This design was run with a modified .lib file in place of the original IHP SG13G2 PDK's. Gate delays, capacitances and power were changed (see the excerpt below), so these are not the results of the original IHP SG13G2. The PDK's .lef, .gds and wire RC files are unchanged.

[src/rtl/hazard_scoreboard_pkg.sv]
// Shared unit codes and helpers for the register-hazard scoreboard.
package hazard_pkg;

  // Unit codes carried on id_unit_i; ALU ops complete in one cycle and are not tracked.
  localparam int unsigned UNIT_ALU  = 0;
  localparam int unsigned UNIT_MUL  = 1;
  localparam int unsigned UNIT_DIV  = 2;
  localparam int unsigned UNIT_LOAD = 3;

  // Upper bound on the flattened writeback-address bus handled by wb_field.
  localparam int unsigned WB_FLAT_MAX = 256;

  // Extract field idx (zero-based) of width aw from a flattened address bus.
  function automatic logic [31:0] wb_field(input logic [WB_FLAT_MAX-1:0] flat,
                                           input int unsigned idx,
                                           input int unsigned aw);
    logic [WB_FLAT_MAX-1:0] shifted;
    logic [WB_FLAT_MAX-1:0] mask;
    shifted = flat >> (idx * aw);
    mask    = (WB_FLAT_MAX'(1) << aw) - WB_FLAT_MAX'(1);
    return 32'(shifted & mask);
  endfunction

endpackage

[src/rtl/sb_counter.sv]
// Saturating up/down counter: one increment and a multi-count decrement per cycle.
// A net result below zero clamps to zero and raises uflow_o for that cycle.
module sb_counter #(
  parameter int unsigned W  = 2,
  parameter int unsigned DW = 2
) (
  input  logic          clk_i,
  input  logic          rst_ni,
  input  logic          inc_i,
  input  logic [DW-1:0] dec_i,
  output logic [W-1:0]  cnt_o,
  output logic          uflow_o
);

  localparam int MaxVal = (1 << W) - 1;

  logic [W-1:0] cnt_q, cnt_d;
  int           net;

  // Net update with clamping at both ends.
  always_comb begin
    cnt_d   = cnt_q;
    uflow_o = 1'b0;
    net     = int'(cnt_q) + int'(inc_i) - int'(dec_i);
    if (net < 0) begin
      cnt_d   = '0;
      uflow_o = 1'b1;
    end else if (net > MaxVal) begin
      cnt_d = W'(MaxVal);
    end else begin
      cnt_d = W'(net);
    end
  end

  // Counter state.
  always_ff @(posedge clk_i or negedge rst_ni) begin
    if (!rst_ni) begin
      cnt_q <= '0;
    end else begin
      cnt_q <= cnt_d;
    end
  end

  assign cnt_o = cnt_q;

endmodule

[src/rtl/hazard_scoreboard.sv]
// Register-hazard scoreboard between ID and the long-latency units. Counts in-flight
// writes per architectural register and in-flight ops per unit, and raises stall.
module hazard_scoreboard
  import hazard_pkg::*;
#(
  parameter int unsigned NREG       = 32,
  parameter int unsigned AW         = 5,
  parameter int unsigned NUNIT      = 3,
  parameter int unsigned UW         = 2,
  parameter int unsigned CNT_W      = 2,
  parameter int unsigned UNIT_DEPTH = 4,
  parameter bit          WB_BYPASS  = 1'b1
) (
  input  logic                clk,
  input  logic                rst,
  input  logic                id_valid_i,
  input  logic [UW-1:0]       id_unit_i,
  input  logic                rs1_re_id_i,
  input  logic [AW-1:0]       rs1_addr_id_i,
  input  logic                rs2_re_id_i,
  input  logic [AW-1:0]       rs2_addr_id_i,
  input  logic                rd_we_id_i,
  input  logic [AW-1:0]       rd_addr_id_i,
  input  logic                flush_i,
  input  logic [NUNIT-1:0]    wb_valid_i,
  input  logic [NUNIT*AW-1:0] wb_addr_i,
  output logic                stall,
  output logic                pending_any_o,
  output logic [NUNIT-1:0]    unit_busy_o,
  output logic                err_o,
  output logic [31:0]         stall_cycles_o
);

  localparam int unsigned OCC_W = $clog2(UNIT_DEPTH + 1);
  localparam int unsigned HIT_W = $clog2(NUNIT + 1);
  localparam logic [CNT_W-1:0] PEND_MAX = '1;
  localparam logic [OCC_W-1:0] OCC_FULL = OCC_W'(UNIT_DEPTH);

  logic [WB_FLAT_MAX-1:0] wb_flat;
  logic [AW-1:0]          wb_rd      [NUNIT];
  logic [HIT_W-1:0]       wb_hits    [1:NREG-1];
  logic [CNT_W-1:0]       pend       [NREG];
  logic [NREG-1:1]        pend_inc;
  logic [NREG-1:1]        pend_uflow;
  logic [NREG-1:0]        haz;
  logic [OCC_W-1:0]       occ        [NUNIT];
  logic [NUNIT-1:0]       occ_inc;
  logic [NUNIT-1:0]       occ_uflow;
  logic                   issue, tracked, unit_full, rd_sat;
  logic                   err_q, err_d;
  logic [31:0]            stall_cnt_q, stall_cnt_d;

  assign wb_flat = WB_FLAT_MAX'(wb_addr_i);

  // Split the flattened writeback bus into one rd per unit.
  always_comb begin
    for (int unsigned u = 0; u < NUNIT; u++) begin
      wb_rd[u] = AW'(wb_field(wb_flat, u, AW));
    end
  end

  // Per-register count of writebacks retiring this cycle; x0 is never counted.
  always_comb begin
    for (int unsigned r = 1; r < NREG; r++) begin
      wb_hits[r] = '0;
      for (int unsigned u = 0; u < NUNIT; u++) begin
        if (wb_valid_i[u] && (wb_rd[u] == AW'(r))) begin
          wb_hits[r] = wb_hits[r] + HIT_W'(1);
        end
      end
    end
  end

  // Effective hazard per register; bypass lets retiring writebacks clear it early.
  always_comb begin
    haz = '0;
    for (int unsigned r = 1; r < NREG; r++) begin
      if (WB_BYPASS) begin
        haz[r] = 32'(pend[r]) > 32'(wb_hits[r]);
      end else begin
        haz[r] = (pend[r] != '0);
      end
    end
  end

  // Stall decision and the resulting issue strobe.
  always_comb begin
    tracked   = (id_unit_i != UW'(UNIT_ALU));
    unit_full = 1'b0;
    for (int unsigned u = 0; u < NUNIT; u++) begin
      if (id_unit_i == UW'(u + 1)) begin
        unit_full = unit_busy_o[u];
      end
    end
    // Counter saturation uses raw pend: a bypassed retirement cannot free a slot yet.
    rd_sat = rd_we_id_i && (rd_addr_id_i != '0) && (pend[rd_addr_id_i] == PEND_MAX);
    stall  = id_valid_i && ((rs1_re_id_i && haz[rs1_addr_id_i]) ||
                            (rs2_re_id_i && haz[rs2_addr_id_i]) ||
                            (rd_we_id_i  && haz[rd_addr_id_i])  ||
                            (tracked && (rd_sat || unit_full)));
    issue  = id_valid_i && !stall && !flush_i;
  end

  // Increment strobes for register and unit counters.
  always_comb begin
    for (int unsigned r = 1; r < NREG; r++) begin
      pend_inc[r] = issue && tracked && rd_we_id_i && (rd_addr_id_i == AW'(r));
    end
    for (int unsigned u = 0; u < NUNIT; u++) begin
      occ_inc[u] = issue && (id_unit_i == UW'(u + 1));
    end
  end

  assign pend[0] = '0;

  for (genvar r = 1; r < NREG; r++) begin : g_pend
    sb_counter #(
      .W  (CNT_W),
      .DW (HIT_W)
    ) u_pend (
      .clk_i   (clk),
      .rst_ni  (rst),
      .inc_i   (pend_inc[r]),
      .dec_i   (wb_hits[r]),
      .cnt_o   (pend[r]),
      .uflow_o (pend_uflow[r])
    );
  end

  for (genvar u = 0; u < NUNIT; u++) begin : g_occ
    sb_counter #(
      .W  (OCC_W),
      .DW (1)
    ) u_occ (
      .clk_i   (clk),
      .rst_ni  (rst),
      .inc_i   (occ_inc[u]),
      .dec_i   (wb_valid_i[u]),
      .cnt_o   (occ[u]),
      .uflow_o (occ_uflow[u])
    );
    assign unit_busy_o[u] = (occ[u] == OCC_FULL);
  end

  // Any register with an outstanding write.
  always_comb begin
    pending_any_o = 1'b0;
    for (int unsigned r = 1; r < NREG; r++) begin
      pending_any_o = pending_any_o | (pend[r] != '0);
    end
  end

  // Sticky error and free-running stall counter next-state.
  always_comb begin
    err_d       = err_q | (|pend_uflow) | (|occ_uflow);
    stall_cnt_d = stall_cnt_q + 32'(id_valid_i & stall);
  end

  // Status registers.
  always_ff @(posedge clk or negedge rst) begin
    if (!rst) begin
      err_q       <= 1'b0;
      stall_cnt_q <= '0;
    end else begin
      err_q       <= err_d;
      stall_cnt_q <= stall_cnt_d;
    end
  end

  assign err_o          = err_q;
  assign stall_cycles_o = stall_cnt_q;

endmodule
[config.mk]
export PLATFORM = ihp-sg13g2
export DESIGN_NAME = hazard_scoreboard
export DESIGN_NICKNAME = d
export VERILOG_FILES = /design/src/rtl/hazard_scoreboard_pkg.sv /design/src/rtl/sb_counter.sv /design/src/rtl/hazard_scoreboard.sv
export SDC_FILE = /design/constraint.sdc
export NUM_CORES = 1
export LEC_CHECK = 0
export BUFFER_PORTS_ARGS = -buffer_cell sg13g2_buf_2
export CORE_ASPECT_RATIO = 0.9
export CORE_MARGIN = 20
export CORE_UTILIZATION = 61
export CTS_CLUSTER_DIAMETER = 40
export DETAILED_ROUTE_END_ITERATION = 8
export GPL_ROUTABILITY_DRIVEN = 1
export LIB_FILES = /design/modified/sg13g2_stdcell_typ_1p20V_25C.lib
export PLACE_DENSITY = 0.8
export SETUP_SLACK_MARGIN = 0.5
export SYNTH_ARGS = -nofsm -noshare
export SYNTH_HDL_FRONTEND = slang
export SYNTH_HIERARCHICAL = 1
export SYNTH_SLANG_ARGS = --single-unit
[constraint.sdc]
create_clock -name clk -period 4.6 [get_ports clk]
set_input_delay 0.69 -clock clk [delete_from_list [all_inputs] [get_ports clk]]
set_output_delay 0.69 -clock clk [all_outputs]
set_load 0.02 [all_outputs]
[ihp-sg13g2_excerpts/config.mk]
# Excerpt of ihp-sg13g2/config.mk
# The design's config.mk overrides what is set with ?=.
export DONT_USE_CELLS += \
sg13g2_lgcp_1 \
sg13g2_sighold \
sg13g2_slgcp_1 \
sg13g2_dfrbp_2
export CORE_MARGIN ?= 17.5
export PLACE_DENSITY ?= 0.65
export MIN_ROUTING_LAYER    ?= Metal2
export MAX_ROUTING_LAYER    ?= Metal5
[ihp-sg13g2_excerpts/tech.lef]
# Excerpt of ihp-sg13g2/lef/sg13g2_tech.lef
LAYER Metal1
  TYPE ROUTING ;
  DIRECTION HORIZONTAL ;
  PITCH 0.42 ;
  WIDTH 0.16 ;
END Metal1
LAYER Metal2
  TYPE ROUTING ;
  DIRECTION VERTICAL ;
  PITCH 0.48 ;
  WIDTH 0.20 ;
END Metal2
LAYER Metal3
  TYPE ROUTING ;
  DIRECTION HORIZONTAL ;
  PITCH 0.42 ;
  WIDTH 0.20 ;
END Metal3
LAYER Metal4
  TYPE ROUTING ;
  DIRECTION VERTICAL ;
  PITCH 0.48 ;
  WIDTH 0.20 ;
END Metal4
LAYER Metal5
  TYPE ROUTING ;
  DIRECTION HORIZONTAL ;
  PITCH 0.42 ;
  WIDTH 0.20 ;
END Metal5
# Excerpt of ihp-sg13g2/lef/sg13g2_stdcell.lef
SITE CoreSite
  CLASS CORE ;
  SIZE 0.48 BY 3.78 ;
END CoreSite
[ihp-sg13g2_excerpts/setRC.tcl]
# Excerpt of ihp-sg13g2/setRC.tcl
# Resistance in kohm and capacitance in pF, per um of wire. Final timing uses extracted values instead.
set_layer_rc -layer Metal2 -resistance 2.53519E-03 -capacitance 1.69121E-04
set_layer_rc -layer Metal3 -resistance 1.54329E-03 -capacitance 1.82832E-04
set_layer_rc -layer Metal4 -resistance 6.31424E-04 -capacitance 1.66454E-04
set_layer_rc -layer Metal5 -resistance 6.84051E-04 -capacitance 8.57431E-05
set_wire_rc -signal -resistance 2.07259E-03 -capacitance 1.73072E-04
set_wire_rc -clock -resistance 2.48603E-03 -capacitance 1.44812E-04
[ihp-sg13g2_excerpts/modified/cells.lib]
/* Modified .lib (not the original IHP SG13G2 values) */
/* An excerpt, not the whole library; the values are the modified ones that the flow read. Cells:
   for some kinds of gate, the type with the most instances after synthesis (run 1). It also covers
   part of the worst setup path after layout (run 1). Some of that path's arcs have their delay
   table, with only the index points near the path's slews and loads. Of an arc's conditions, only
   those that set its delay on the path are kept. The other tables are samples, cut to their first
   index points. Everything else is left out. */
/* /design/modified/sg13g2_stdcell_typ_1p20V_25C.lib (modified) */
library (sg13g2_stdcell_typ_1p20V_25C) {
  delay_model : table_lookup;
  capacitive_load_unit (1,pf);
  leakage_power_unit : "1pW";
  time_unit : "1ns";
  voltage_unit : "1V";
  nom_voltage : 1.2;
  power_lut_template (POWER_7x7ds1) {
    variable_1 : input_transition_time;
    variable_2 : total_output_net_capacitance;
  }
  lu_table_template (TIMING_DELAY_7x7ds1) {
    variable_1 : input_net_transition;
    variable_2 : total_output_net_capacitance;
  }
  power_lut_template (passive_POWER_7x1ds1) {
    variable_1 : input_transition_time;
  }
  cell (sg13g2_a21oi_1) {
    area : 9.072;
    cell_leakage_power : 83.5682;
    pin (Y) {
      direction : "output";
      function : "!((A1*A2)+B1)";
    }
    pin (A1) {
      direction : "input";
      capacitance : 0.00235086;
    }
    pin (A2) {
      direction : "input";
      capacitance : 0.0023786;
    }
    pin (B1) {
      direction : "input";
      capacitance : 0.00224507;
    }
  }
  cell (sg13g2_a221oi_1) {
    area : 14.5152;
    pin (Y) {
      direction : "output";
      function : "!((A1*A2)+(B1*B2)+C1)";
      timing () {
        related_pin : "B2";
        timing_sense : negative_unate;
        timing_type : combinational;
        when : "(A1 * !A2 * B1 * !C1)";
        cell_fall (TIMING_DELAY_7x7ds1) {
          index_1 ("0.0966, 0.174");
          index_2 ("0.001, 0.0234, 0.039");
          values ( \
            "0.0536046, 0.12202, 0.165501", \
            "0.0672848, 0.143866, 0.188978" \
          );
        }
      }
    }
    pin (A1) {
      direction : "input";
      capacitance : 0.00231391;
    }
    pin (A2) {
      direction : "input";
      capacitance : 0.00234193;
    }
    pin (B1) {
      direction : "input";
      capacitance : 0.00228113;
    }
    pin (B2) {
      direction : "input";
      capacitance : 0.00235606;
    }
    pin (C1) {
      direction : "input";
      capacitance : 0.0022276;
    }
  }
  cell (sg13g2_and2_1) {
    area : 9.072;
    cell_leakage_power : 104.584;
    pin (X) {
      direction : "output";
      function : "(A*B)";
    }
    pin (A) {
      direction : "input";
      capacitance : 0.00200862;
    }
    pin (B) {
      direction : "input";
      capacitance : 0.00200353;
    }
  }
  cell (sg13g2_and4_1) {
    area : 14.5152;
    pin (X) {
      direction : "output";
      function : "(A*B*C*D)";
      timing () {
        related_pin : "A";
        timing_sense : positive_unate;
        timing_type : combinational;
        cell_rise (TIMING_DELAY_7x7ds1) {
          index_1 ("0.174, 0.3294");
          index_2 ("0.001, 0.0234, 0.039");
          values ( \
            "0.156635, 0.235192, 0.277777", \
            "0.191126, 0.271556, 0.314356" \
          );
        }
      }
    }
    pin (A) {
      direction : "input";
      capacitance : 0.00187212;
    }
    pin (B) {
      direction : "input";
      capacitance : 0.00197167;
    }
    pin (C) {
      direction : "input";
      capacitance : 0.00196804;
    }
    pin (D) {
      direction : "input";
      capacitance : 0.00197433;
    }
  }
  cell (sg13g2_buf_1) {
    area : 7.2576;
    cell_leakage_power : 87.1504;
    pin (X) {
      direction : "output";
      function : "A";
    }
    pin (A) {
      direction : "input";
      capacitance : 0.00215022;
    }
  }
  cell (sg13g2_buf_2) {
    area : 9.072;
    pin (X) {
      direction : "output";
      function : "A";
      timing () {
        related_pin : "A";
        timing_sense : positive_unate;
        timing_type : combinational;
        cell_rise (TIMING_DELAY_7x7ds1) {
          index_1 ("0.0186, 0.0966");
          index_2 ("0.0468, 0.078");
          values ( \
            "0.0795073, 0.107079", \
            "0.103775, 0.131317" \
          );
        }
      }
    }
    pin (A) {
      direction : "input";
      capacitance : 0.0024883;
    }
  }
  cell (sg13g2_dfrbpq_1) {
    area : 48.9888;
    cell_leakage_power : 393.097;
    pin (Q) {
      direction : "output";
      function : "IQ";
      timing () {
        related_pin : "CLK";
        timing_sense : non_unate;
        timing_type : rising_edge;
        cell_rise (TIMING_DELAY_7x7ds1) {
          index_1 ("0.0186, 0.0966, 0.174");
          index_2 ("0.001, 0.0234, 0.039");
          values ( \
            "0.104729, 0.148443, 0.177464", \
            "0.129902, 0.174, 0.2031", \
            "0.1471, 0.191118, 0.22021" \
          );
        }
      }
    }
    pin (CLK) {
      direction : "input";
      capacitance : 0.00254811;
      internal_power () {
        rise_power (passive_POWER_7x1ds1) {
          index_1 ("0.0186, 0.0966");
          values ( \
            "0.0157969, 0.0152445" \
          );
        }
      }
    }
    pin (D) {
      direction : "input";
      capacitance : 0.00130605;
    }
    pin (RESET_B) {
      direction : "input";
      capacitance : 0.00467973;
    }
    ff (IQ,IQN) {
      clear : "RESET_B'";
      clocked_on : "CLK";
      next_state : "D";
    }
  }
  cell (sg13g2_inv_1) {
    area : 5.4432;
    cell_leakage_power : 29.6115;
    pin (Y) {
      direction : "output";
      function : "!(A)";
      timing () {
        related_pin : "A";
        timing_sense : negative_unate;
        timing_type : combinational;
        cell_rise (TIMING_DELAY_7x7ds1) {
          index_1 ("0.0186, 0.0966");
          index_2 ("0.001, 0.0234, 0.039");
          values ( \
            "0.0191252, 0.0789541, 0.119167", \
            "0.0370451, 0.118462, 0.160278" \
          );
        }
      }
    }
    pin (A) {
      direction : "input";
      capacitance : 0.00232263;
    }
  }
  cell (sg13g2_mux4_1) {
    area : 38.1024;
    cell_leakage_power : 334.782;
    pin (X) {
      direction : "output";
      function : "(A0*(!S0*!S1))+(A1*(S0*!S1))+(A2*(!S0*S1))+(A3*(S0*S1))";
      timing () {
        related_pin : "A0";
        timing_sense : positive_unate;
        timing_type : combinational;
        cell_rise (TIMING_DELAY_7x7ds1) {
          index_1 ("0.0186, 0.0966, 0.174");
          index_2 ("0.001, 0.0234, 0.039");
          values ( \
            "0.123744, 0.195458, 0.235928", \
            "0.153401, 0.225237, 0.265722", \
            "0.178203, 0.250891, 0.291396" \
          );
        }
      }
    }
    pin (A0) {
      direction : "input";
      capacitance : 0.00264328;
    }
    pin (A1) {
      direction : "input";
      capacitance : 0.00262175;
    }
    pin (A2) {
      direction : "input";
      capacitance : 0.002642;
    }
    pin (A3) {
      direction : "input";
      capacitance : 0.00270067;
    }
    pin (S0) {
      direction : "input";
      capacitance : 0.00783634;
    }
    pin (S1) {
      direction : "input";
      capacitance : 0.00476715;
    }
  }
  cell (sg13g2_nand2b_1) {
    area : 9.072;
    cell_leakage_power : 77.1708;
    pin (Y) {
      direction : "output";
      function : "!(!A_N*B)";
    }
    pin (A_N) {
      direction : "input";
      capacitance : 0.0024664;
    }
    pin (B) {
      direction : "input";
      capacitance : 0.00332791;
    }
  }
  cell (sg13g2_nand4_1) {
    area : 10.8864;
    pin (Y) {
      direction : "output";
      function : "!(A*B*C*D)";
      timing () {
        related_pin : "B";
        timing_sense : negative_unate;
        timing_type : combinational;
        cell_fall (TIMING_DELAY_7x7ds1) {
          index_1 ("0.0186, 0.0966");
          index_2 ("0.001, 0.0234");
          values ( \
            "0.0754966, 0.26415", \
            "0.102931, 0.298099" \
          );
        }
      }
    }
    pin (A) {
      direction : "input";
      capacitance : 0.00315813;
    }
    pin (B) {
      direction : "input";
      capacitance : 0.00331137;
    }
    pin (C) {
      direction : "input";
      capacitance : 0.00333198;
    }
    pin (D) {
      direction : "input";
      capacitance : 0.00329927;
    }
  }
  cell (sg13g2_nor3_1) {
    area : 9.072;
    cell_leakage_power : 47.5421;
    pin (Y) {
      direction : "output";
      function : "!(A+B+C)";
      internal_power () {
        related_pin : "C";
        rise_power (POWER_7x7ds1) {
          index_1 ("0.0186, 0.0966, 0.174");
          index_2 ("0.001, 0.0234, 0.039");
          values ( \
            "0.00590891, 0.00655889, 0.0065461", \
            "0.00564039, 0.00613215, 0.00616215", \
            "0.00587465, 0.00602122, 0.00605237" \
          );
        }
      }
    }
    pin (A) {
      direction : "input";
      capacitance : 0.00292065;
    }
    pin (B) {
      direction : "input";
      capacitance : 0.00293159;
    }
    pin (C) {
      direction : "input";
      capacitance : 0.0028118;
    }
  }
  cell (sg13g2_nor3_2) {
    area : 16.3296;
    pin (Y) {
      direction : "output";
      function : "!(A+B+C)";
      timing () {
        related_pin : "C";
        timing_sense : negative_unate;
        timing_type : combinational;
        cell_rise (TIMING_DELAY_7x7ds1) {
          index_1 ("0.0186, 0.0966");
          index_2 ("0.001, 0.0468, 0.078");
          values ( \
            "0.0291677, 0.159721, 0.246178", \
            "0.0438023, 0.178189, 0.265097" \
          );
        }
      }
    }
    pin (A) {
      direction : "input";
      capacitance : 0.0055869;
    }
    pin (B) {
      direction : "input";
      capacitance : 0.00557925;
    }
    pin (C) {
      direction : "input";
      capacitance : 0.00540469;
    }
  }
  cell (sg13g2_o21ai_1) {
    area : 9.072;
    cell_leakage_power : 87.3816;
    pin (Y) {
      direction : "output";
      function : "!((A1+A2)*B1)";
      timing () {
        related_pin : "A1";
        timing_sense : negative_unate;
        timing_type : combinational;
        cell_rise (TIMING_DELAY_7x7ds1) {
          index_1 ("0.0186, 0.0966");
          index_2 ("0.001, 0.0234, 0.039");
          values ( \
            "0.0554784, 0.18561, 0.274717", \
            "0.0791391, 0.212507, 0.301848" \
          );
        }
      }
    }
    pin (A1) {
      direction : "input";
      capacitance : 0.00300068;
    }
    pin (A2) {
      direction : "input";
      capacitance : 0.00297313;
    }
    pin (B1) {
      direction : "input";
      capacitance : 0.00285657;
    }
  }
  cell (sg13g2_or2_1) {
    area : 9.072;
    cell_leakage_power : 55.1496;
    pin (X) {
      direction : "output";
      function : "(A+B)";
      timing () {
        related_pin : "A";
        timing_sense : positive_unate;
        timing_type : combinational;
        cell_rise (TIMING_DELAY_7x7ds1) {
          index_1 ("0.0966, 0.174, 0.3294, 0.6408");
          index_2 ("0.001, 0.0234");
          values ( \
            "0.100078, 0.17123", \
            "0.125722, 0.197804", \
            "0.162841, 0.236953", \
            "0.212649, 0.294916" \
          );
        }
      }
    }
    pin (A) {
      direction : "input";
      capacitance : 0.00209844;
    }
    pin (B) {
      direction : "input";
      capacitance : 0.00195255;
    }
  }
  cell (sg13g2_xnor2_1) {
    area : 14.5152;
    cell_leakage_power : 103.227;
    pin (Y) {
      direction : "output";
      function : "!(A^B)";
      timing () {
        related_pin : "A";
        timing_sense : non_unate;
        timing_type : combinational;
        cell_rise (TIMING_DELAY_7x7ds1) {
          index_1 ("0.0186, 0.0966, 0.174");
          index_2 ("0.001, 0.0234");
          values ( \
            "0.0516763, 0.177094", \
            "0.0778409, 0.207654", \
            "0.0940948, 0.234049" \
          );
        }
      }
      internal_power () {
        related_pin : "B";
        rise_power (POWER_7x7ds1) {
          index_1 ("0.0186, 0.0966, 0.174");
          index_2 ("0.001, 0.0234");
          values ( \
            "0.00986378, 0.00982278", \
            "0.00944566, 0.00964115", \
            "0.00945258, 0.00965843" \
          );
        }
      }
    }
    pin (A) {
      direction : "input";
      capacitance : 0.00674615;
    }
    pin (B) {
      direction : "input";
      capacitance : 0.00610597;
    }
  }
}
The following results are with the modified .lib, not the original.
* Cells and area after synthesis (run 1), for the excerpt's cell types
** Cells by type
- nor3_1 :: number 177, total area 1605.7 um^2
- inv_1 :: number 152, total area 827.4 um^2
- nand2b_1 :: number 125, total area 1134.0 um^2
- a21oi_1 :: number 107, total area 970.7 um^2
- dfrbpq_1 :: number 104, total area 5094.8 um^2
- xnor2_1 :: number 100, total area 1451.5 um^2
- o21ai_1 :: number 89, total area 807.4 um^2
- buf_1 :: number 62, total area 450.0 um^2
- or2_1 :: number 49, total area 444.5 um^2
- a221oi_1 :: number 48, total area 696.7 um^2
- nor3_2 :: number 42, total area 685.8 um^2
- buf_2 :: number 30, total area 272.2 um^2
- nand4_1 :: number 22, total area 239.5 um^2
- and2_1 :: number 18, total area 163.3 um^2
- mux4_1 :: number 15, total area 571.5 um^2
- and4_1 :: number 14, total area 203.2 um^2
- types not in the excerpt (20) :: number 818, total area 8241.2 um^2
- total :: number 1972, total area 23859.6 um^2

* Slew, load and delay along the final worst setup path (run 1)
Loads are pin plus wire capacitance. Wire resistance can move a delay away from a plain table lookup.
** Launch
- Path kind :: input -> register
- Arrival at the input port :: 0.6900 ns
** Arcs
- buf_2 :: arc A->X, edge in and out rise->rise, input wire delay 0.0001 ns, input transition 0.0002 ns, fanout 8, output load 0.0604 pF, arc delay 0.0848 ns
- nand2b_1 :: arc B->Y, edge in and out rise->fall, input wire delay 0.0017 ns, input transition 0.0816 ns, fanout 3, output load 0.0183 pF, arc delay 0.1455 ns
- buf_1 :: arc A->X, edge in and out fall->fall, input wire delay 0.0003 ns, input transition 0.1273 ns, fanout 8, output load 0.0398 pF, arc delay 0.1175 ns
- buf_1 :: arc A->X, edge in and out fall->fall, input wire delay 0.0010 ns, input transition 0.0811 ns, fanout 8, output load 0.0381 pF, arc delay 0.1056 ns
- buf_1 :: arc A->X, edge in and out fall->fall, input wire delay 0.0007 ns, input transition 0.0778 ns, fanout 7, output load 0.0406 pF, arc delay 0.1082 ns
- nor3_2 :: arc C->Y, edge in and out fall->rise, input wire delay 0.0006 ns, input transition 0.0823 ns, fanout 6, output load 0.0276 pF, arc delay 0.1185 ns
- a221oi_1 :: arc B2->Y, edge in and out rise->fall, input wire delay 0.0003 ns, input transition 0.1384 ns, fanout 1, output load 0.0037 pF, arc delay 0.0697 ns
- nor4_1 :: arc B->Y, edge in and out fall->rise, input wire delay 0.0000 ns, input transition 0.0654 ns, fanout 3, output load 0.0184 pF, arc delay 0.2102 ns
- or2_1 :: arc A->X, edge in and out rise->rise, input wire delay 0.0005 ns, input transition 0.2222 ns, fanout 1, output load 0.0121 pF, arc delay 0.1732 ns
- nand4_1 :: arc B->Y, edge in and out rise->fall, input wire delay 0.0003 ns, input transition 0.0660 ns, fanout 1, output load 0.0110 pF, arc delay 0.1778 ns
- nor4_1 :: arc B->Y, edge in and out fall->rise, input wire delay 0.0002 ns, input transition 0.1633 ns, fanout 1, output load 0.0039 pF, arc delay 0.1169 ns
- a221oi_1 :: arc A2->Y, edge in and out rise->fall, input wire delay 0.0000 ns, input transition 0.0842 ns, fanout 1, output load 0.0063 pF, arc delay 0.0722 ns
- nor3_2 :: arc B->Y, edge in and out fall->rise, input wire delay 0.0000 ns, input transition 0.0636 ns, fanout 5, output load 0.0306 pF, arc delay 0.1334 ns
- nand3b_1 :: arc C->Y, edge in and out rise->fall, input wire delay 0.0006 ns, input transition 0.1383 ns, fanout 2, output load 0.0059 pF, arc delay 0.1338 ns
- buf_1 :: arc A->X, edge in and out fall->fall, input wire delay 0.0000 ns, input transition 0.0853 ns, fanout 2, output load 0.0119 pF, arc delay 0.0680 ns
- buf_1 :: arc A->X, edge in and out fall->fall, input wire delay 0.0002 ns, input transition 0.0294 ns, fanout 7, output load 0.0293 pF, arc delay 0.0792 ns
- buf_1 :: arc A->X, edge in and out fall->fall, input wire delay 0.0003 ns, input transition 0.0608 ns, fanout 8, output load 0.0503 pF, arc delay 0.1160 ns
- nor4_1 :: arc C->Y, edge in and out fall->rise, input wire delay 0.0024 ns, input transition 0.1012 ns, fanout 6, output load 0.0342 pF, arc delay 0.3263 ns
- or2_1 :: arc A->X, edge in and out rise->rise, input wire delay 0.0007 ns, input transition 0.3824 ns, fanout 3, output load 0.0123 pF, arc delay 0.2092 ns
- nor3_1 :: arc C->Y, edge in and out rise->fall, input wire delay 0.0001 ns, input transition 0.0702 ns, fanout 1, output load 0.0047 pF, arc delay 0.0316 ns
- or3_1 :: arc B->X, edge in and out fall->fall, input wire delay 0.0000 ns, input transition 0.0266 ns, fanout 1, output load 0.0034 pF, arc delay 0.1486 ns
- nor4_1 :: arc B->Y, edge in and out fall->rise, input wire delay 0.0000 ns, input transition 0.0372 ns, fanout 1, output load 0.0202 pF, arc delay 0.2173 ns
- and4_1 :: arc A->X, edge in and out rise->rise, input wire delay 0.0008 ns, input transition 0.2403 ns, fanout 1, output load 0.0134 pF, arc delay 0.2153 ns
- nand4_1 :: arc A->Y, edge in and out rise->fall, input wire delay 0.0003 ns, input transition 0.0750 ns, fanout 1, output load 0.0020 pF, arc delay 0.0892 ns
** End of the path
- Data arrival time :: 3.9695 ns
- Required time :: 4.6811 ns
- Setup slack :: 0.7116 ns

The following results are with the modified .lib, not the original.
==> impl_results.md, run 1 <==
* Critical path startpoint category: primary input
* Via count at 16.26k
* Boundary pin count at 80
* Mapped Nets at 2014
* Worst Reg-to-Reg Cells at 20
* Root Driver: buf_8
* Distinct cell type count after synthesis at 36
* Hold path cells at 1
* Metal3 routed WL at 29940 um
* Synth top area cells: dfrbpq_1 21%, nor4_1 6.8%, nor3_1 6.7%
* First-pass GRT wire length at 103100 um
* Die area at 56560 sq um
* Worst path required time at 4.68 ns
* Synth Cell Area at about 24000 sq um
* DRT iter0 DRCs at about 1.7k
* Clock latency on the worst-skew pair at 0.18 ns
* Num rows at 48
* CTS Sinks at 104
* Status: complete, but fails checks
* Routed wl Metal4 at 8974 um
* DRT Metal2 WL at 27490 um
* DRC at 0
* Clock-pin transition on the worst setup and hold timing paths at 0.02 ns
* Cell with the most instances after synthesis: nor3_1
* FILL cells at 1909
* Sum Neg Setup Slack at 0 ns
* CP max FO at 8
* Hold Path End: stall_cycles_o[31]
* Slew HR at roughly 83%
* Sequential Area at 5095 sq um
* Layout cell share with drive strength beyond 1 at 8.074%
* GR Overflow Total at 0
* H-tree depth at 4
* Post-DRT Antenna Nets at 0
* YS warnings at 37
* Synth top cells by count: 177 x nor3_1, 152 x inv_1, 150 x nor2_1
* Drt wl/cell at 32.65 um
* ANT cells at 0
* Worst r2r src: g_pend[7].u_pend/cnt_o[1]
* Vias in the first global route at 14.70k
* Syn Inst Count at 1972
* CTS tree: built
* Tap cells at 0
* Critical path launch point: wb_valid_i[1]
* Leak Pwr at ~600 nW
* Power per cell area at about 140 nW/um^2
* Final Cycle Share at 84.53%
* Unrepaired setup endpoints after global routing: no
* CTS buffer count at 17
* Initial Util at 63.27%
* Gpl congestion at 0.6710
* Placed Cells at 2090
* Port Buffers at 79
* Final hold viol count at 0
* Fin Clk Skew at 0.005604 ns
* Dpl cell area at 24680 sq um
* Synth area leader: dfrbpq_1
* Pins Over Slew Limit at 0
* Critical path endpoint category: flip-flop
* Final #Nets at 2154
* Top_reg_cell synth: dfrbpq_1
* Sequential area share after synthesis at between 20% and 30%
* Final setup fails at 0
* Layout Cells excl Fill at 2118
* WS Path Type: primary input to flip-flop
* Clk buf depth at 2
* Max-cap violation count at 0
* DRT Pass-1 Iters at 7
* Arr. time, crit path at 3.97 ns
* Seq cells post-synth at about 100
* Min-Delay Path Class: flip-flop to flip-flop
* Fmax at approximately 0.26 GHz
* Synth Area per Inst at between 10 and 15 sq um
* WL final at approximately 69000 um
* Layout area overhead at 6.996%
* Antenna violations before repair at 0
* Slew @ Worst Pin at ~0.43 ns
* Die height at 227.6 um
* Area occupied by multi-input gates at ~17000 sq um
* Share of the synthesized area in the top cell type at between 20% and 30%
* Violated checks: max-fanout violations
* Reg2Reg Setup Slack at 1.58 ns
* Largest net degree at the start of global routing at 17
* VDD IR max at around 7600 uV
* Total GRT Usage at between 10% and 20%
* Post-DP HPWL at about 56000 um
* Core area at 37710 sq um
* Vias per cell at 7.678
* Pins over their fanout limit at 1
* Horiz. Die Dim at 248.5 um
* Min-Delay Startpoint: stall_cycles_o[31]
* Final Instance Area at 25530 sq um
* Reg2Reg Capture Point: err_o
* Tmin final at 3.888 ns
## timing repair
| action | 4_1_cts | 5_1_grt |
|---|---|---|
| gates resized for setup | 0 | 1 |
| hold buffers | 0 | 0 |
| setup buffers | 0 | 3 |
| endpoints found under the setup margin | 0 | 1 |
## worst max-delay path by stage
stage / end
floorplan: err_o
global placement: err_o
detailed placement: err_o
CTS: err_o
global route: err_o
finish: err_o
## cell families after synthesis
| family | after synthesis | share of synthesized area (%) |
|---|---|---|
| compound gates | 303 | 13.19 |
| xor+xnor | 125 | 7.604 |
| simple gates | 1152 | 46.87 |
| mux | 29 | 3.460 |
| flops | 104 | 21.35 |
| buf+inv | 259 | 7.521 |
## placed cells by master, fill, tap and decap left out, drive strengths merged, types with 49 or more instances in the layout
master / count
nand3: 113
a21oi: 107
xnor2: 100
nor4: 154
dfrbpq: 104
inv: 152
nor2: 151
or2: 49
o21ai: 89
nor3: 219
nor2b: 89
nand2: 97
buf: 253
nand2b: 132
## worst max-delay path, stage by stage
cell	delay, ns
buf_2	0.08
nand2b_1	0.15
buf_1	0.12
buf_1	0.11
buf_1	0.11
nor3_2	0.12
a221oi_1	0.07
nor4_1	0.21
or2_1	0.17
nand4_1	0.18
nor4_1	0.12
a221oi_1	0.07
nor3_2	0.13
nand3b_1	0.13
buf_1	0.07
buf_1	0.08
buf_1	0.12
nor4_1	0.33
or2_1	0.21
nor3_1	0.03
or3_1	0.15
nor4_1	0.22
and4_1	0.22
nand4_1	0.09
## cell type report
| type | count | area share [%] |
|---|---|---|
| repair buffers | 228 | 7.064 |
| flip-flops and latches | 104 | 19.96 |
| multi-input cells | 1609 | 66.52 |
| inverters | 152 | 3.241 |
| clock buffers | 25 | 3.219 |
## registers in the layout, summed over array words and instances (netlist names)
name	flops
g_pend.u_pend/cnt_o	62
stall_cycles_o	32
g_occ.u_occ/cnt_o	9
err_o	1
## power by group
group / internal [mW] / switching (mW) / total, mW
sequential: 1.86 / 0.0465 / 1.91
combinational: 0.208 / 0.274 / 0.482
clock: 0.820 / 0.294 / 1.11
## routing by layer
layer	global-route usage, %	up-vias	part of all wire (%)
Metal3	25.51	1375	43
Metal5	1.193	-	4.0
Metal2	35.00	7267	40
Metal4	2.386	203	13
Metal1	-	7418	-
## per-stage QoR
step | hold WS (ns) | total power [mW] | setup slack [ns] | utilization, %
2_1_floorplan | 0.2143 | 2.221 | 1.698 | -
3_3_place_gp | 0.1969 | 2.365 | 0.4702 | 65.43
3_5_place_dp | 0.1952 | 2.377 | 0.4657 | 65.43
4_1_cts | 0.2051 | 3.494 | 0.6239 | 67.61
5_1_grt | 0.2143 | 3.576 | 0.5496 | 67.70
6_report | 0.2035 | 3.502 | 0.7116 | 67.70
(Power assumes the default switching activity.)
==> run 2, diff against run 1 <==
Clock period 4.6 ns to 4 ns, I/O delays scaled along.
The following results are with the modified .lib, not the original.
==> impl_results.md, run 2 (synthesis results as in run 1) <==
* Status: complete, but fails checks
* Violated checks: max-fanout violations
* Initial Util at between 60% and 70%
* Hold Path End: stall_cycles_o[31]
* Min-Delay Startpoint: stall_cycles_o[31]
* Final hold viol count at 0
* Tmin final at 3.484 ns
* GR Overflow Total at 0
* Unrepaired setup endpoints after global routing: no
* Max FFs per register at 62
* DRT iter0 DRCs at 1929
* Worst path required time at 4.07 ns
* Gpl congestion at 0.6881
* VDD IR max at a little under 8000 uV
* Pins Over Slew Limit at 0
* Metal4 usage at 2.518%
* Horiz. Die Dim at 248.5 um
* Post-Place Setup Slack at roughly 0.13 ns
* Max-cap violation count at 0
* Layout Cells excl Fill at 2172
* CTS Sinks at 104
* Final setup fails at 0
* Vias in the first global route at 14.89k
* Layout cell share with drive strength beyond 1 at 9.576%
* Clock-pin transition on the worst setup and hold timing paths at 0.02 ns
* Drt wl/cell at between 30 and 40 um
* CTS buffer count at 17
* Post-DRT Antenna Nets at 0
* Worst r2r src: g_pend[7].u_pend/cnt_o[1]
* DRT Pass-1 Iters at 5
* Reg2Reg Capture Point: err_o
* Root Driver: buf_8
* DRC at 0
* Most used routing layer: Metal2
* Final Cycle Share at around 87%
* Metal2 Usage GRT at 35.83%
* CP max FO at 8
* Sum Neg Setup Slack at 0 ns
* Final #Nets at between 2k and 2.5k
* Vias per cell at 7.667
* Die area at 56560 sq um
* Slew @ Worst Pin at between 0.3 and 0.4 ns
* Total GRT Usage at 15.82%
* Area occupied by multi-input gates at 17160 sq um
* Final WS setup at 0.5165 ns
* H-tree depth at 4
* Largest net degree at the start of global routing at 17
* Most frequent cells in the layout: 188 x buf_1, 171 x nor3_1, 152 x inv_1, 150 x nor2_1, 139 x nor4_1
* Sequential Area at 5095 sq um
* Min-Delay Path Class: flip-flop to flip-flop
* Dpl cell area at 25020 sq um
* Die height at between 200 and 250 um
* Port Buffers at 79
* Clk buf depth at 2
* ANT cells at 0
* Tap cells at 0
* CTS tree: built
* Pins over their fanout limit at 1
* Metal3 usage at 25.39%
* Fin Clk Skew at 0.03194 ns
* Fmax at around 0.29 GHz
* Total Power at around 4.0 mW
* Power per cell area at 154.6 nW/um^2
* Boundary pin count at 80
* WL final at 69610 um
* Layout area overhead at 9.558%
* Leak Pwr at 563.9 nW
* Critical path endpoint category: flip-flop
* Num rows at 48
* First-pass GRT wire length at 103700 um
* Slew HR at 85.45%
* Final Instance Area at 26140 sq um
* WS Path Type: primary input to flip-flop
* Core area at 37710 sq um
* Commonest non-fill, non-tap cell in the layout: buf_1
* Antenna violations before repair at 0
* Reg2Reg Setup Slack at approximately 1.1 ns
* Hold path cells at 1
* Critical path startpoint category: primary input
* Arr. time, crit path at 3.56 ns
* FILL cells at 1947
* Placed Cells at 2134
* Worst Reg-to-Reg Cells at 20
* Post-DP HPWL at between 50000 and 60000 um
* Clock latency on the worst-skew pair at between 0.15 and 0.2 ns
* Via count at 16.65k
==> run 2: cell type report <==
class                      instances  area share, %
sequential                       104          19.49
inverter                         152          3.165
multi-input combinational       1609          65.66
timing repair buffer             282          8.544
clock buffer                      25          3.144
==> run 2: where the power goes <==
group          total, mW  internal (mW)  switching (mW)
sequential          2.19           2.14          0.0527
combinational      0.571          0.253           0.318
clock               1.28          0.943           0.336
==> run 2: routing by layer <==
metal,wire (um),vias up
Metal5,2327,-
Metal4,9160,197
Metal3,30180,1427
Metal2,27950,7498
Metal1,-,7530
==> run 2: worst max-delay path, cell delays in order <==
cell	delay [ns]
buf_2	0.05
buf_1	0.09
and4_1	0.25
nand4_1	0.22
a21o_1	0.11
a221oi_1	0.22
nor2_1	0.05
or4_1	0.21
nor3_1	0.07
a221oi_1	0.07
nor3_2	0.15
nand3b_1	0.12
buf_1	0.07
buf_1	0.08
buf_1	0.09
buf_1	0.11
nor3_1	0.23
or2_1	0.18
nor3_1	0.03
or3_1	0.17
nor4_1	0.21
nand4_1	0.17
==> run 2: what timing repair did <==
action	4_1_cts	5_1_grt
hold buffers	0	0
gates resized for setup	5	21
setup endpoints to repair	1	1
pin swaps	1	5
setup buffers	2	11
==> run 2: worst max-delay path by stage <==
stage                  start  depth (start not counted)     to  slack, ns
2_1_floorplan   wb_addr_i[7]                         23  err_o       1.19
3_3_place_gp    wb_addr_i[1]                         22  err_o       0.20
3_5_place_dp    wb_addr_i[6]                         23  err_o       0.13
4_1_cts         wb_addr_i[6]                         22  err_o       0.52
5_1_grt         wb_addr_i[5]                         24  err_o       0.48
6_report       wb_addr_i[13]                         22  err_o       0.52
==> run 2: metrics by stage <==
stage	util [%]	hold slack (ns)
after detailed placement	66.34	0.1930
after CTS	68.69	0.2010
after floorplan	-	0.2143
after global routing	69.32	0.2100
after global placement	66.34	0.1958
final	69.32	0.1968
==> run 3, diff against run 2 <==
Settings changed: CORE_ASPECT_RATIO 0.9 to 0.5, CTS_BUF_LIST set to sg13g2_buf_16.
The following results are with the modified .lib, not the original.
==> impl_results.md, run 3 (synthesis results as in run 1) <==
* Total Power at 4.013 mW
* Port Buffers at roughly 80
* Final Cycle Share at just under 90%
* Metal3 routed WL at approximately 30000 um
* Gpl congestion at 0.6940
* Hold Path End: stall_cycles_o[31]
* Max FFs per register at 62
* Root Driver: buf_16
* Slew @ Worst Pin at 0.4257 ns
* Worst r2r src: g_pend[3].u_pend/cnt_o[1]
* Layout Cells excl Fill at 2164
* Routed wl Metal4 at 7185 um
* Sequential Area at a little over 5000 sq um
* Antenna violations before repair at 0
* Final hold viol count at 0
* Core area at between 30000 and 40000 sq um
* Num rows at 36
* Clock-pin transition on the worst setup and hold timing paths at roughly 0.02 ns
* H-tree depth at 4
* Die area at 57500 sq um
* Critical path endpoint category: flip-flop
* Fin Clk Skew at 0.007858 ns
* Arr. time, crit path at 3.52 ns
* Max incr delay on CP at 0.23 ns
* Buffers & Inverters on Critical Path at 6
* Hold path cells at 1
* Unrepaired setup endpoints after global routing: no
* Drt wl/cell at just over 30 um
* VDD IR max at 9464 uV
* Status: complete, but fails checks
* CP max FO at 8
* WL final at approximately 67000 um
* CTS tree: built
* DRT Metal2 WL at 26790 um
* Leak Pwr at 574.9 nW
* Violated checks: max-fanout violations
* Boundary pin count at 80
* CP Cell Sequence: buf_2 -> buf_1 -> nand2b_1 -> buf_1 -> nor3_1 -> o21ai_1 -> nand4_1 -> and4_1 -> nand4_1 -> nor4_1 -> a221oi_1 -> nor3_2 -> nand3b_1 -> buf_2 -> buf_8 -> buf_1 -> nor3_2 -> or2_1 -> nor3_1 -> or3_2 -> nor4_2 -> nand2_1 -> nor4_2 -> nand4_1
* Power per cell area at 153.7 nW/um^2
* Vias in the first global route at around 15k
* Layout area overhead at 9.444%
* Final setup fails at 0
* Fmax at 0.2865 GHz
* Tmin final at 3.491 ns
* Total GRT Usage at 14.84%
* FILL cells at 2020
* Placed Cells at 2119
* Post-DRT Antenna Nets at 0
* DRC at 0
* Tap cells at 0
* Vias per cell at 7.361
* Min-Delay Startpoint: stall_cycles_o[31]
* CP max stage cell: nand2b_1
* Pins Over Slew Limit at 0
* Area occupied by multi-input gates at about 17000 sq um
* Reg2Reg Setup Slack at approximately 1.2 ns
* GR Overflow Total at 0
* Largest net degree at the start of global routing at 17
* WS Path Type: primary input to flip-flop
* Clock latency on the worst-skew pair at about 0.13 ns
* Reg2Reg Capture Point: err_o
* Min-Delay Path Class: flip-flop to flip-flop
* Via count at ~16k
* Initial Util at 62.77%
* Commonest non-fill, non-tap cell in the layout: buf_1
* Die height at 179.9 um
* Most frequent cells in the layout: 183 x buf_1, 166 x nor3_1, 160 x inv_1, 150 x nor2_1, 136 x nor4_1
* CTS buffer count at 17
* DRT Pass-1 Iters at 5
* ANT cells at 0
* First-pass GRT wire length at 98940 um
* CTS Sinks at 104
* Worst Reg-to-Reg Cells at 21
* Hold-fix buffers, CTS at 0
* Layout cell share with drive strength beyond 1 at 9.104%
* Worst path required time at 4.03 ns
* Pins over their fanout limit at 1
* Slew HR at ~83%
* DRT iter0 DRCs at 1636
* Post-DP HPWL at 53840 um
* Horiz. Die Dim at 319.7 um
* Clk buf depth at 2
* CP top delay family: simple AND/OR/NAND/NOR gates
* Final #Nets at 2200
* Max-cap violation count at 0
* Critical path startpoint category: primary input
-- run 3: changes by cell type in the layout (fill, tap and decap cells not counted), moves of 2 or more --
cell      previous run  this run
nand2b_1           120       125
or2_2                2         0
nor3_2              48        53
buf_2               99        88
nor3_1             171       166
nor4_1             139       136
inv_1              152       160
buf_1              188       183
nand2b_2            12         7
nor4_2              15        18
or2_1               47        49
-- run 3: stage by stage --
stage / instance area [sq um] / hold slack [ns] / setup slack [ns] / TNS [ns] / util, %
finish: 26110 / 0.1970 / 0.5093 / 0 / 68.70
CTS: 25880 / 0.1970 / 0.5550 / 0 / 68.08
detailed placement: 24910 / 0.1968 / -0.1410 / -0.1410 / 65.52
global placement: 24910 / 0.1907 / -0.04416 / -0.04416 / 65.52
floorplan: 23860 / 0.2143 / 1.188 / 0 / -
global route: 26110 / 0.2030 / 0.4255 / 0 / 68.70
-- run 3: how the worst max path moves through the flow --
stage,from,end,slack [ns],cells past startpoint
CTS,wb_valid_i[2],err_o,0.55,24
floorplan,wb_addr_i[7],err_o,1.19,23
finish,wb_addr_i[12],err_o,0.51,24
detailed placement,wb_addr_i[8],err_o,-0.14,23
global route,wb_addr_i[12],err_o,0.43,24
global placement,wb_addr_i[8],err_o,-0.04,23
-- run 3: where the power goes --
group | total [mW] | switching (mW) | internal (mW)
Combinational | 0.562 | 0.310 | 0.252
Sequential | 2.19 | 0.0534 | 2.14
Clock | 1.26 | 0.331 | 0.926
Total | 4.01 | 0.694 | 3.32
-- run 3: repair_timing --
action	4_1_cts	5_1_grt
setup buffers	11	9
pin swaps	3	3
gates resized for setup	6	20
endpoints found under the setup margin	1	1
-- run 3: area by class of cell --
type | instances | share of cell area [%]
multi-input combinational | 1609 | 65.86
sequential | 104 | 19.51
timing repair buffer | 274 | 8.344
inverter | 152 | 3.168
clock buffer | 17 | 2.953
clock inverter | 8 | 0.1667
-- run 3: metal layers --
layer | track usage, % | up-vias | part of all wire, %
Metal4 | 1.387 | 199 | 11
Metal5 | 1.191 | - | 3.8
Metal3 | 25.37 | 1082 | 46
Metal1 | - | 7512 | -
Metal2 | 32.18 | 7136 | 40
-- run 3: worst reg2reg max path: stages, from the launching register on --
cell      delay, ns
dfrbpq_1       0.14
buf_1          0.11
nor4_1         0.11
nor4_1         0.04
or4_1          0.30
a22oi_1        0.09
nand4_1        0.15
nor4_1         0.13
a221oi_1       0.08
nor3_2         0.10
nand3b_1       0.11
buf_2          0.06
buf_8          0.05
buf_1          0.13
nor3_2         0.11
or2_1          0.14
nor3_1         0.03
or3_2          0.23
nor4_2         0.19
nand2_1        0.11
nor4_2         0.12
nand4_1        0.16
